File: config.mk
export PLATFORM = asap7
export DESIGN_NAME = tl_bus_arb_mux
export DESIGN_NICKNAME = d
export VERILOG_FILES = /design/src/rtl/tl_bus_pkg.sv /design/src/rtl/tl_rr_arbiter.sv /design/src/rtl/tl_bus_arb_mux.sv
export SDC_FILE = /design/constraint.sdc
export NUM_CORES = 1
export LEC_CHECK = 0
export ABC_CLOCK_PERIOD_IN_PS = 336
export BUFFER_PORTS_ARGS = -buffer_cell BUFx2_ASAP7_75t_R
export CORE_UTILIZATION = 48
export CORNER = TC
export DETAILED_ROUTE_END_ITERATION = 16
export PLACE_DENSITY = 0.86
export SLEW_MARGIN = 10
export SYNTH_ARGS = -nofsm -noshare
export SYNTH_HDL_FRONTEND = slang
export SYNTH_SLANG_ARGS = --single-unit
export TNS_END_PERCENT = 10
File: constraint.sdc
# times in ps, capacitances in fF
create_clock -name clock -period 336 [get_ports clock]
set_input_delay 67.2 -clock clock [delete_from_list [all_inputs] [get_ports clock]]
set_output_delay 67.2 -clock clock [all_outputs]
set_load 1 [all_outputs]
File: src/rtl/tl_bus_pkg.sv
// Shared TileLink-style bus definitions: default opcode width, A-channel opcodes
// and the sizing helpers used to derive index widths.
package tl_bus_pkg;

   localparam int unsigned TL_OP_W = 3;

   typedef enum logic [TL_OP_W-1:0] {
      TlPutFullData    = 3'd0,
      TlPutPartialData = 3'd1,
      TlArithmeticData = 3'd2,
      TlLogicalData    = 3'd3,
      TlGet            = 3'd4,
      TlIntent         = 3'd5,
      TlAcquireBlock   = 3'd6,
      TlAcquirePerm    = 3'd7
   } tl_a_op_e;

   function automatic int unsigned clog2(input int unsigned n);
      int unsigned r;
      r = 0;
      while ((32'd1 << r) < n) begin
         r = r + 1;
      end
      return r;
   endfunction

   // Index width that stays at least one bit wide for a single channel.
   function automatic int unsigned src_width(input int unsigned n);
      return (n > 1) ? clog2(n) : 1;
   endfunction

endpackage

File: src/rtl/tl_rr_arbiter.sv
// Combinational round-robin grant with burst lock: locked requests only see
// lock_idx, otherwise the first requester at or above rr_ptr wins, wrapping to 0.
module tl_rr_arbiter
   import tl_bus_pkg::*;
#(
   parameter int unsigned NUM_IN = 2,
   parameter int unsigned SRC_W  = src_width(NUM_IN)
) (
   input  logic [NUM_IN-1:0] req,
   input  logic [SRC_W-1:0]  rr_ptr,
   input  logic              lock,
   input  logic [SRC_W-1:0]  lock_idx,
   output logic [NUM_IN-1:0] grant
);

   logic found;

   always_comb begin
      grant = '0;
      found = 1'b0;
      if (lock) begin
         for (int i = 0; i < NUM_IN; i++) begin
            if (lock_idx == SRC_W'(i)) begin
               grant[i] = req[i];
            end
         end
      end else begin
         // Upper pass covers rr_ptr..NUM_IN-1, lower pass provides the wrap.
         for (int i = 0; i < NUM_IN; i++) begin
            if (!found && req[i] && (SRC_W'(i) >= rr_ptr)) begin
               grant[i] = 1'b1;
               found    = 1'b1;
            end
         end
         for (int i = 0; i < NUM_IN; i++) begin
            if (!found && req[i]) begin
               grant[i] = 1'b1;
               found    = 1'b1;
            end
         end
      end
   end

endmodule

File: src/rtl/tl_bus_arb_mux.sv
// N-to-1 TileLink-style channel mux: round-robin arbitration with burst locking
// feeding a single registered output stage.
module tl_bus_arb_mux
   import tl_bus_pkg::*;
#(
   parameter int unsigned NUM_IN = 2,
   parameter int unsigned DATA_W = 32,
   parameter int unsigned OP_W   = TL_OP_W
) (
   input  logic                     clock,
   input  logic                     reset,
   input  logic [NUM_IN-1:0]        io_in_valid,
   output logic [NUM_IN-1:0]        io_in_ready,
   input  logic [NUM_IN*OP_W-1:0]   io_in_bits_opcode,
   input  logic [NUM_IN*DATA_W-1:0] io_in_bits_data,
   input  logic [NUM_IN-1:0]        io_in_bits_last,
   input  logic                     io_out_ready,
   output logic                     io_out_valid,
   output logic [OP_W-1:0]          io_out_bits_opcode,
   output logic [DATA_W-1:0]        io_out_bits_data,
   output logic                     io_out_bits_last,
   output logic [src_width(NUM_IN)-1:0] io_out_bits_src,
   output logic [NUM_IN-1:0]        io_grantOH
);

   localparam int unsigned SRC_W = src_width(NUM_IN);

   logic              out_valid_q, out_valid_d;
   logic [OP_W-1:0]   out_opcode_q, out_opcode_d;
   logic [DATA_W-1:0] out_data_q, out_data_d;
   logic              out_last_q, out_last_d;
   logic [SRC_W-1:0]  out_src_q, out_src_d;
   logic              lock_q, lock_d;
   logic [SRC_W-1:0]  lock_idx_q, lock_idx_d;
   logic [SRC_W-1:0]  rr_ptr_q, rr_ptr_d;

   logic [NUM_IN-1:0] grant;
   logic              load_en;
   logic              accept;
   logic [SRC_W-1:0]  sel_idx;
   logic [OP_W-1:0]   sel_opcode;
   logic [DATA_W-1:0] sel_data;
   logic              sel_last;

   tl_rr_arbiter #(
      .NUM_IN (NUM_IN),
      .SRC_W  (SRC_W)
   ) u_arb (
      .req      (io_in_valid),
      .rr_ptr   (rr_ptr_q),
      .lock     (lock_q),
      .lock_idx (lock_idx_q),
      .grant    (grant)
   );

   assign load_en     = !out_valid_q | io_out_ready;
   assign io_in_ready = reset ? '0 : ({NUM_IN{load_en}} & grant);
   assign accept      = |(io_in_valid & io_in_ready);
   assign io_grantOH  = grant;

   // Grant is one-hot, so OR-ing the masked lanes selects the winner.
   always_comb begin
      sel_idx    = '0;
      sel_opcode = '0;
      sel_data   = '0;
      sel_last   = 1'b0;
      for (int i = 0; i < NUM_IN; i++) begin
         if (grant[i]) begin
            sel_idx    = sel_idx | SRC_W'(i);
            sel_opcode = sel_opcode | io_in_bits_opcode[i*OP_W +: OP_W];
            sel_data   = sel_data | io_in_bits_data[i*DATA_W +: DATA_W];
            sel_last   = sel_last | io_in_bits_last[i];
         end
      end
   end

   always_comb begin
      out_valid_d  = out_valid_q;
      out_opcode_d = out_opcode_q;
      out_data_d   = out_data_q;
      out_last_d   = out_last_q;
      out_src_d    = out_src_q;
      lock_d       = lock_q;
      lock_idx_d   = lock_idx_q;
      rr_ptr_d     = rr_ptr_q;
      if (load_en) begin
         out_valid_d = accept;
      end
      if (accept) begin
         out_opcode_d = sel_opcode;
         out_data_d   = sel_data;
         out_last_d   = sel_last;
         out_src_d    = sel_idx;
         if (sel_last) begin
            lock_d   = 1'b0;
            rr_ptr_d = (sel_idx == SRC_W'(NUM_IN - 1)) ? '0 : sel_idx + SRC_W'(1);
         end else begin
            lock_d     = 1'b1;
            lock_idx_d = sel_idx;
         end
      end
   end

   always_ff @(posedge clock) begin
      if (reset) begin
         out_valid_q  <= 1'b0;
         out_opcode_q <= '0;
         out_data_q   <= '0;
         out_last_q   <= 1'b0;
         out_src_q    <= '0;
         lock_q       <= 1'b0;
         lock_idx_q   <= '0;
         rr_ptr_q     <= '0;
      end else begin
         out_valid_q  <= out_valid_d;
         out_opcode_q <= out_opcode_d;
         out_data_q   <= out_data_d;
         out_last_q   <= out_last_d;
         out_src_q    <= out_src_d;
         lock_q       <= lock_d;
         lock_idx_q   <= lock_idx_d;
         rr_ptr_q     <= rr_ptr_d;
      end
   end

   assign io_out_valid       = out_valid_q;
   assign io_out_bits_opcode = out_opcode_q;
   assign io_out_bits_data   = out_data_q;
   assign io_out_bits_last   = out_last_q;
   assign io_out_bits_src    = out_src_q;

endmodule

==> results.ini, run 1 <==
[synthesis]
syn_inst = 243
synth-simple-area-share_pct = 3.95
synth_compound_area_share_pct = 44.6
synth_most_common_cell = INVx1
synthXorXnorAreaFrac_pct = 0
syn_area_per_cell_um2 = 0.128
syn_nets = 320
ys_ff_latch = 41
synth-async-reset-ratio_pct = 0
synth_top_flop_cell = DFFHQNx1
yosys-top-cells-area = DFFHQNx1 39%, AO22x1 15%, OA211x2 15%
synth_seq_area_share_pct = 38.6
synth_fa_ha_area_share_pct = 0
ys_top_cells_by_count = 45 x INVx1, 41 x DFFHQNx1, 39 x OA211x2, 36 x AO21x1, 36 x AO22x1
synth_top_area_cell = DFFHQNx1
syn-cell-area_um2 = 31.0
synth_warnings = 1
synth_top_area_share_pct = 38.6
synth_cell_types = 23
synth_comb_area_leader = compound AO/OA/AOI/OAI gates

[grt]
grt_pass1_vias = 2617
grt_max_degree = 25
overflow = 0
track_usage_pct = 8.88
grt_pass1_wl_um = 1150

[worst_setup_path]
crit_fanout = 18
r2r_slack_ps = 58
rr_worst_depth = 5
critPathArrivalTime_ps = 259
critPathLaunchType = flop
path_cells = NAND3x1 > OA211x2 > AND2x2 > BUFx2
worstReg2RegEnd = io_out_bits_last
cp_num_buf_inv = 1
critPathKind = flop to primary output
worst_setup_path_end_kind = primary output
worstPathRequired_ps = 269
slowest_delay_ps = 80
r2r_start = lock_q
cp_slowest_cell = DFFHQNx1
crit_family = flip-flops

[final_layout]
nets = 432
diodes = 0
area_growth_pct = 32.2
layout-drive-gt1-share_pct = 51.7
fin_area_um2 = 41.0

[floorplan]
num_io_pins = 119
chipWidth_um = 10.0
die-height_um = 10.0
fp-row-count = 29
start_util_pct = 49.6
die_area_um2 = 101
coreArea_um2 = 62.6

[timing]
max-slew-margin-rel_pct = 79.2
max_freq_mhz = 3070
fin_crit_ps = 326
rsz0062_at_grt = false
drv_slew = 0
final.setup.tns_ps = 0
skew_ps = 5.05
min_period_over_period_pct = 96.9
hold_violations = 0
tightest_slew_ps = 66.5
setup_viol = 0

[routing]
dr.pass1.iters = 4
drtIter0Drc = 52
routed-via-count = 2737
via_per_inst = 6.61
drt_wl_total_um = 735
ant_nets = 0
route.detailed.drc = 0
wire_per_inst_um = 1.78

[place]
gp_congestion = 0.524
place.detailed.hpwl_um = 575
dpl-instance-area_um2 = 40.2
io_buffers = 118

[clock_network]
cts_buffers = 5
cts_root_buffer = BUFx2
postCtsSetupRepairBufs = 0
insertion_delay_ps = 53
ctsLongestPathBuffers = 2
cts_hold_buf = 0
clock_sinks = 41
post_cts_resized = 0
h-tree-depth = 2
cts_tree = done
path_clk_slew_ps = 37

[hold_path]
hold_depth = 2
min-delay-start = reset
holdPathEnd = io_out_valid
hp-class = input pin to flop

[power_and_ir_drop]
ir_drop_uv = 2600
power_per_cell_area_nw_per_um2 = 8750
totalPowerFinal_w = 0.000359
power_leakage_nw = 33.6

[job]
maxCapViolations = 0

[status]
status = finished, final reports clean

## routing by layer
metal / track usage [%] / wire, um / up-vias
M4: 4.12 / 83 / 78
M3: 17.7 / 340 / 186
M1: - / - / 1090
M7: 0 / 0 / -
M5: 4.81 / 73 / 0
M2: 16.9 / 238 / 1383
M6: 0 / 0 / 0
## worst reg2reg max path, stage delays in order (launching register included)
cell	delay, ps
DFFHQNx1	78
NAND3x1	26
OA211x2	51
BUFx3	46
AO22x1	42
OA211x2	28
## how the worst max path moves through the flow
stage                        start               end  slack (ps)  cells past startpoint
floorplan                   lock_q    io_in_ready[0]          68                      7
global placement    io_in_valid[0]  io_out_bits_last          51                      6
detailed placement  io_in_valid[0]  io_out_bits_last          48                      6
CTS                         lock_q    io_in_ready[1]           9                      4
global route                lock_q    io_in_ready[1]           2                      4
finish                      lock_q    io_in_ready[1]          10                      4
## cell type report
cell class              instances  area, um^2
repair buffers                128        9.54
well taps                      58        1.69
multi-input cells             134        15.0
inverters                      45        1.97
fillers                       353        21.6
flip-flops and latches         41        12.0
clock buffers                   8       0.802
## where the power goes
part / switching (W) / internal (W) / leakage (nW)
Sequential: 0.00000474 / 0.000162 / 9.24
Combinational: 0.0000462 / 0.0000608 / 23.5
Clock: 0.0000467 / 0.0000384 / 0.921
## cells by family after synthesis
group,count (synthesis)
AOI/OAI and AO/OA,122
buffers and inverters,68
DFF,41
and+or+nand+nor,12
## per-stage QoR
step                      hold slack (ps)  utilization, %  std cells  setup slack [ps]
after CTS                            22.4            65.5        414              9.40
after global placement               66.9            64.2        406              51.0
final                                23.8            65.5        414              10.3
after global routing                 21.1            65.5        414              1.98
after detailed placement             67.2            64.2        406              47.9
after floorplan                      61.9               -        243              68.4
## layout by cell type, fill, tap and decap left out, types with 2 or more instances in the layout
cell / instances
AND2x2: 3
AO21x1: 36
AO22x1: 36
AOI21x1: 2
BUFx2: 123
BUFx3: 9
BUFx4f: 2
DFFHQNx1: 41
INVx1: 45
NAND2x1: 3
OA211x2: 39
OA21x2: 4
OAI21x1: 2
## flip-flops by register name, summed over array words and instances, names as in the netlist
signal and cells:
io_out_bits_opcode 3, io_out_valid 1, io_out_bits_src 1, lock_idx_q 1, io_out_bits_last 1, rr_ptr_q 1
io_out_bits_data 32, lock_q 1
(Power assumes the default switching activity.)
==> run 2, diff against run 1 <==
--- a/config.mk
+++ b/config.mk
@@ -7,6 +7,7 @@
 export LEC_CHECK = 0
 export ABC_CLOCK_PERIOD_IN_PS = 336
 export BUFFER_PORTS_ARGS = -buffer_cell BUFx2_ASAP7_75t_R
+export CORE_ASPECT_RATIO = 0.5
 export CORE_UTILIZATION = 48
 export CORNER = TC
 export DETAILED_ROUTE_END_ITERATION = 16
==> run 2 against run 1 <==
- register-to-register slack worse by 4 ps
- sequential cell count did not move
- wire length rose by 0.14%
- non-clock buffer count increased by 3
- critical path type unchanged
- clock-buffer cell count unchanged
- fmax down 0.76%
- first-iteration DRC count up 7.7%
==> results.ini, run 2 (synthesis gave the netlist of run 1 again) <==
[power_and_ir_drop]
ir_drop_uv = 4310  ; +66%
power.net_switching_w = 0.000101  ; +3.6%
p_int_w = 0.000305  ; +17%
sw_frac_of_total_pct = 24.9  ; -2.4 points
power_per_cell_area_nw_per_um2 = 9840  ; +13%
clkPwrFrac_pct = 32.2  ; +8.5 points
power_leakage_nw = 35.1  ; +4.4%
comb_power_share_pct = 26.7  ; -3.1 points
sequentialPowerShare_pct = 41.0  ; -5.4 points

[grt]
grt_pass1_vias = 2827  ; +8.0%
track_usage_pct = 8.70  ; -0.18 points
grt_max_degree = 35  ; +40%
grt_pass1_wl_um = 1160  ; +0.96%
overflow = 0  ; unchanged

[worst_setup_path]
crit_family = buffers and inverters
cp_slowest_cell = DFFHQNx2
r2r_slack_ps = 54  ; -4 ps
crit_fanout = 18  ; unchanged
crit_path_end = io_grantOH[0]
rr_worst_depth = 6  ; +1
worst_setup_path_end_kind = primary output
critPathLaunchType = flop
critPathKind = flop to primary output
worstReg2RegEnd = io_out_bits_data[0]
slowest_delay_ps = 73  ; -7 ps
critPathArrivalTime_ps = 261  ; +2 ps
r2r_start = lock_q
crit_start = lock_q
cp_num_buf_inv = 3  ; +2
path_cells = OA21x2 > OAI21x1 > INVx1 > BUFx3 > BUFx2
worstPathRequired_ps = 269  ; about the same
cp_num_cells = 5  ; +1

[clock_network]
ctsLongestPathBuffers = 2  ; unchanged
clock_sinks = 41  ; unchanged
cts_buffers = 5  ; unchanged
cts_root_buffer = BUFx4
insertion_delay_ps = 56  ; +3 ps
path_clk_slew_ps = 24  ; -13 ps
h-tree-depth = 2  ; unchanged
cts_tree = done

[place]
place.detailed.hpwl_um = 593  ; +3.3%
io_buffers = 118  ; unchanged
gp_congestion = 0.520  ; -0.92%
dp.cells = 388  ; -4.4%

[final_layout]
largest_register_ffs = 32  ; unchanged
diodes = 0  ; unchanged
final_common_cell = BUFx2
final_cell_mix = 118 x BUFx2, 45 x INVx1, 40 x DFFHQNx1
finalNonFillerCells = 399  ; -3.6%
nets = 435  ; +0.69%
layout-drive-gt1-share_pct = 52.4  ; +0.68 points
fillCellCount = 336  ; -4.8%
area_growth_pct = 33.2

[floorplan]
fp-row-count = 20  ; -31%
num_io_pins = 119  ; unchanged
start_util_pct = 50.6  ; +1.1 points
die-height_um = 7.68  ; -23%
coreArea_um2 = 61.2  ; -2.1%
die_area_um2 = 103  ; +2.0%
chipWidth_um = 13.4  ; +33%

[timing]
hold_violations = 0  ; unchanged
max_freq_mhz = 3050  ; -0.76%
skew_ps = 2.97  ; -2.08 ps
rsz0062_at_grt = false
drv_slew = 0  ; unchanged
max-slew-margin-rel_pct = 77.5  ; -1.7 points
final.setup.tns_ps = 0  ; unchanged
fin_crit_ps = 328  ; +2.50 ps
setup_viol = 0  ; unchanged
min_period_over_period_pct = 97.7  ; +0.74 points
tightest_slew_ps = 72.1  ; +5.55 ps

[routing]
drtIter0Drc = 56  ; +7.7%
via_per_inst = 6.92  ; +4.7%
routed-via-count = 2761  ; +0.88%
ant_nets = 0  ; unchanged
wl_m2_um = 236  ; -0.84%
m3_length_um = 337  ; -0.88%
wire_per_inst_um = 1.84  ; +3.9%
dr.pass1.iters = 3  ; -1
route.detailed.drc = 0  ; unchanged
wl_m4_um = 68  ; -18%
drt_wl_total_um = 736  ; +0.14%

[job]
maxCapViolations = 0  ; unchanged

[hold_path]
hp-class = input pin to flop

[status]
status = finished, final reports clean

-- run 2: worst min-delay path by stage --
stage / from / endpoint / cells after the start
floorplan: reset / io_out_valid / 1
global placement: io_out_bits_src / io_out_bits_src / 2
detailed placement: rr_ptr_q / rr_ptr_q / 1
CTS: reset / io_out_valid / 2
global route: reset / io_out_valid / 2
finish: reset / io_out_valid / 2
-- run 2: layout make-up --
type | instances | area (um^2) | share of cell area (%)
multi-input cells | 134 | 15.0 | 36.4
flip-flops and latches | 41 | 12.0 | 29.0
well taps | 40 | 1.17 | 2.82
repair buffers | 131 | 9.80 | 23.7
clock buffers | 8 | 1.36 | 3.28
inverters | 45 | 1.97 | 4.77
-- run 2: through the flow --
stage	setup WS (ps)	hold slack [ps]	cell area (um^2)	power, W	utilization, %
finish	7.81	25.4	41.3	0.000407	67.5
global route	1.25	24.6	41.3	0.000417	67.5
detailed placement	54.3	67.3	39.7	0.000280	64.8
floorplan	68.4	61.9	31.0	0.000247	-
global placement	57.9	67.1	39.7	0.000278	64.8
CTS	2.67	24.7	41.0	0.000406	67.0
-- run 2: repair_timing --
item,CTS,global route
endpoints found under the hold margin,0,0
setup endpoints to repair,1,1
setup buffers,0,3
resized for setup,1,0
hold buffers,0,0
-- run 2: metal layers --
layer  vias up  global-route usage (%)  part of all wire [%]
M1        1096                       -                     -
M2        1340                    16.5                    32
M3         223                    16.7                    46
M4         102                    3.23                   9.2
M5           0                    6.83                    13
M6           0                       0                     0
M7           -                       0                     0
-- run 2: power by group through the flow --
stage / Sequential [W] / Combinational [W] / Clock, W
2_1_floorplan: 0.000172 / 0.0000744 / 0
3_3_place_gp: 0.000173 / 0.000105 / 0
3_5_place_dp: 0.000173 / 0.000107 / 0
4_1_cts: 0.000167 / 0.000108 / 0.000131
5_1_grt: 0.000167 / 0.000114 / 0.000136
6_report: 0.000167 / 0.000109 / 0.000131
==> run 3, diff against run 2 <==
--- a/config.mk
+++ b/config.mk
@@ -8,10 +8,11 @@
 export ABC_CLOCK_PERIOD_IN_PS = 336
 export BUFFER_PORTS_ARGS = -buffer_cell BUFx2_ASAP7_75t_R
 export CORE_ASPECT_RATIO = 0.5
-export CORE_UTILIZATION = 48
+export CORE_UTILIZATION = 49
 export CORNER = TC
+export CTS_BUF_LIST = BUFx2_ASAP7_75t_R
 export DETAILED_ROUTE_END_ITERATION = 16
-export PLACE_DENSITY = 0.86
+export PLACE_DENSITY = 0.88
 export SLEW_MARGIN = 10
 export SYNTH_ARGS = -nofsm -noshare
 export SYNTH_HDL_FRONTEND = slang
==> run 3 against run 2 <==
- clock skew increased by 1.2 ps
- worst hold slack got worse by 3.4 ps
- combinational power about the same
- power decreased by 16%
- register-to-register slack about the same
- clock power decreased by 48%
- largest cell class unchanged
==> results.ini, run 3 (synthesis gave the netlist of run 1 again) <==
[timing]
tightest_slew_ps = 66.6  ; -5.51 ps
hold_violations = 0  ; unchanged
max_freq_mhz = 3080  ; +1.0%
max-slew-margin-rel_pct = 79.2  ; +1.7 points
layout_setup_ws_ps = 11.1  ; +3.31 ps
rsz0062_at_grt = false
drv_slew = 0  ; unchanged
fin_crit_ps = 325  ; -3.31 ps
skew_ps = 4.12  ; +1.15 ps
setup_viol = 0  ; unchanged
final.setup.tns_ps = 0  ; unchanged
min_period_over_period_pct = 96.7  ; -0.99 points

[grt]
grt_pass1_wl_um = 1150  ; -0.78%
track_usage_pct = 8.63  ; -0.076 points
grt_max_degree = 33  ; -5.7%
overflow = 0  ; unchanged
grt_pass1_vias = 2764  ; -2.2%

[worst_setup_path]
critPathLaunchType = flop
rr_worst_depth = 6  ; unchanged
worstPathRequired_ps = 269  ; about the same
critPathArrivalTime_ps = 258  ; -3 ps
cp_num_cells = 5  ; unchanged
slowest_delay_ps = 69  ; -4 ps
worst_setup_path_end_kind = primary output
cp_num_buf_inv = 2  ; -1
cp_slowest_cell = DFFHQNx2
critPathKind = flop to primary output
crit_family = flip-flops
crit_fanout = 10  ; -8
path_cells = BUFx3 > NAND3x1 > OA211x2 > AND2x2 > BUFx2

[clock_network]
cts_buffers = 5  ; unchanged
ctsLongestPathBuffers = 2  ; unchanged
clock_sinks = 41  ; unchanged
h-tree-depth = 2  ; unchanged
insertion_delay_ps = 54  ; -2 ps
path_clk_slew_ps = 39  ; +14 ps
cts_root_buffer = BUFx2
cts_tree = done

[final_layout]
nets = 432  ; -0.69%
diodes = 0  ; unchanged
fillCellCount = 319  ; -5.1%
largest_register_ffs = 32  ; unchanged
regArea_um2 = 12.0  ; unchanged
utilization_pct = 66.8  ; -0.62 points
area_growth_pct = 30.1
final_cell_mix = 123 x BUFx2, 44 x INVx1, 40 x DFFHQNx1
final_common_cell = BUFx2
multi_input_area_um2 = 15.0  ; unchanged
layout-drive-gt1-share_pct = 52.2  ; -0.12 points

[floorplan]
chipWidth_um = 13.3  ; -0.88%
coreArea_um2 = 60.4  ; -1.4%
fp-row-count = 20  ; unchanged
die-height_um = 7.63  ; -0.77%
start_util_pct = 51.4  ; +0.73 points
die_area_um2 = 101  ; -1.6%
num_io_pins = 119  ; unchanged

[place]
place.detailed.hpwl_um = 578  ; -2.6%
dp_slack_ps = 48.8  ; -5.51 ps
gp_congestion = 0.540  ; +4.0%
io_buffers = 118  ; unchanged

[routing]
wire_per_inst_um = 1.82  ; -1.3%
routed.top_layer = M5
drtIter0Drc = 43  ; -23%
route.detailed.drc = 0  ; unchanged
wl_m4_um = 52  ; -24%
dr.pass1.iters = 3  ; unchanged
via_per_inst = 6.88  ; -0.52%
drt_wl_total_um = 721  ; -2.0%
wl_m2_um = 232  ; -1.7%
ant_nets = 0  ; unchanged
routed-via-count = 2726  ; -1.3%
m3_length_um = 354  ; +5.0%

[hold_path]
hp-class = input pin to flop
hold_depth = 2  ; unchanged

[status]
status = finished, final reports clean

[job]
maxCapViolations = 0  ; unchanged

[power_and_ir_drop]
ir_drop_uv = 4880  ; +13%
power_leakage_nw = 33.5  ; -4.6%
power_per_cell_area_nw_per_um2 = 8500  ; -14%

==> run 3: report_power, final <==
group	leakage, nW	switching (W)	internal, W	total, W
logic	23.6	0.0000468	0.0000612	0.000108
clock network	0.571	0.0000498	0.0000187	0.0000685
registers	9.30	0.00000445	0.000162	0.000166
total	33.5	0.000101	0.000242	0.000343
==> run 3: path summary, 6_finish.rpt <==
path / slack [ps] / start / endpoint
worst max register to register: 53 / lock_q / io_out_bits_data[9]
worst min register to register: 68 / io_out_bits_src / io_out_bits_src
worst min-delay path: 22 / reset / io_out_valid
worst max-delay path: 11 / lock_q / io_in_ready[1]
==> run 3: worst register-to-register path, delay by kind of cell (launching register included) <==
family,cells,stage delay (ps)
AND/OR/NAND/NOR,1,15
AO/OA/AOI/OAI,3,114
flip-flops,1,72
buffers and inverters,2,71
==> run 3: through the flow <==
stage	hold slack (ps)	instances	cell area [um^2]	total power, W
after floorplan	61.9	243	31.0	0.000247
after global placement	67.0	387	39.6	0.000278
after detailed placement	68.9	387	39.6	0.000280
after CTS	21.4	396	40.3	0.000343
after global routing	19.3	396	40.3	0.000353
final	22.0	396	40.3	0.000343
==> run 3: what timing repair did <==
action / 4_1_cts / 5_1_grt
setup endpoints to repair: 1 / 1
endpoints found under the hold margin: 0 / 0
hold buffers: 0 / 0
setup buffers: 1 / 0
resized for setup: 1 / 1
==> run 3: layout make-up <==
cell class	count	area share, %
clock buffers	5	0.904
clock inverters	3	0.542
inverters	45	4.92
multi-input cells	134	37.3
flip-flops and latches	41	29.7
well taps	40	2.89
repair buffers	128	23.8
==> run 3: layer usage <==
metal / GRT usage (%) / vias to the layer above
M3: 18.5 / 181
M4: 3.03 / 105
M2: 15.3 / 1350
M7: 0 / -
M1: - / 1090
M5: 5.66 / 0
M6: 0 / 0
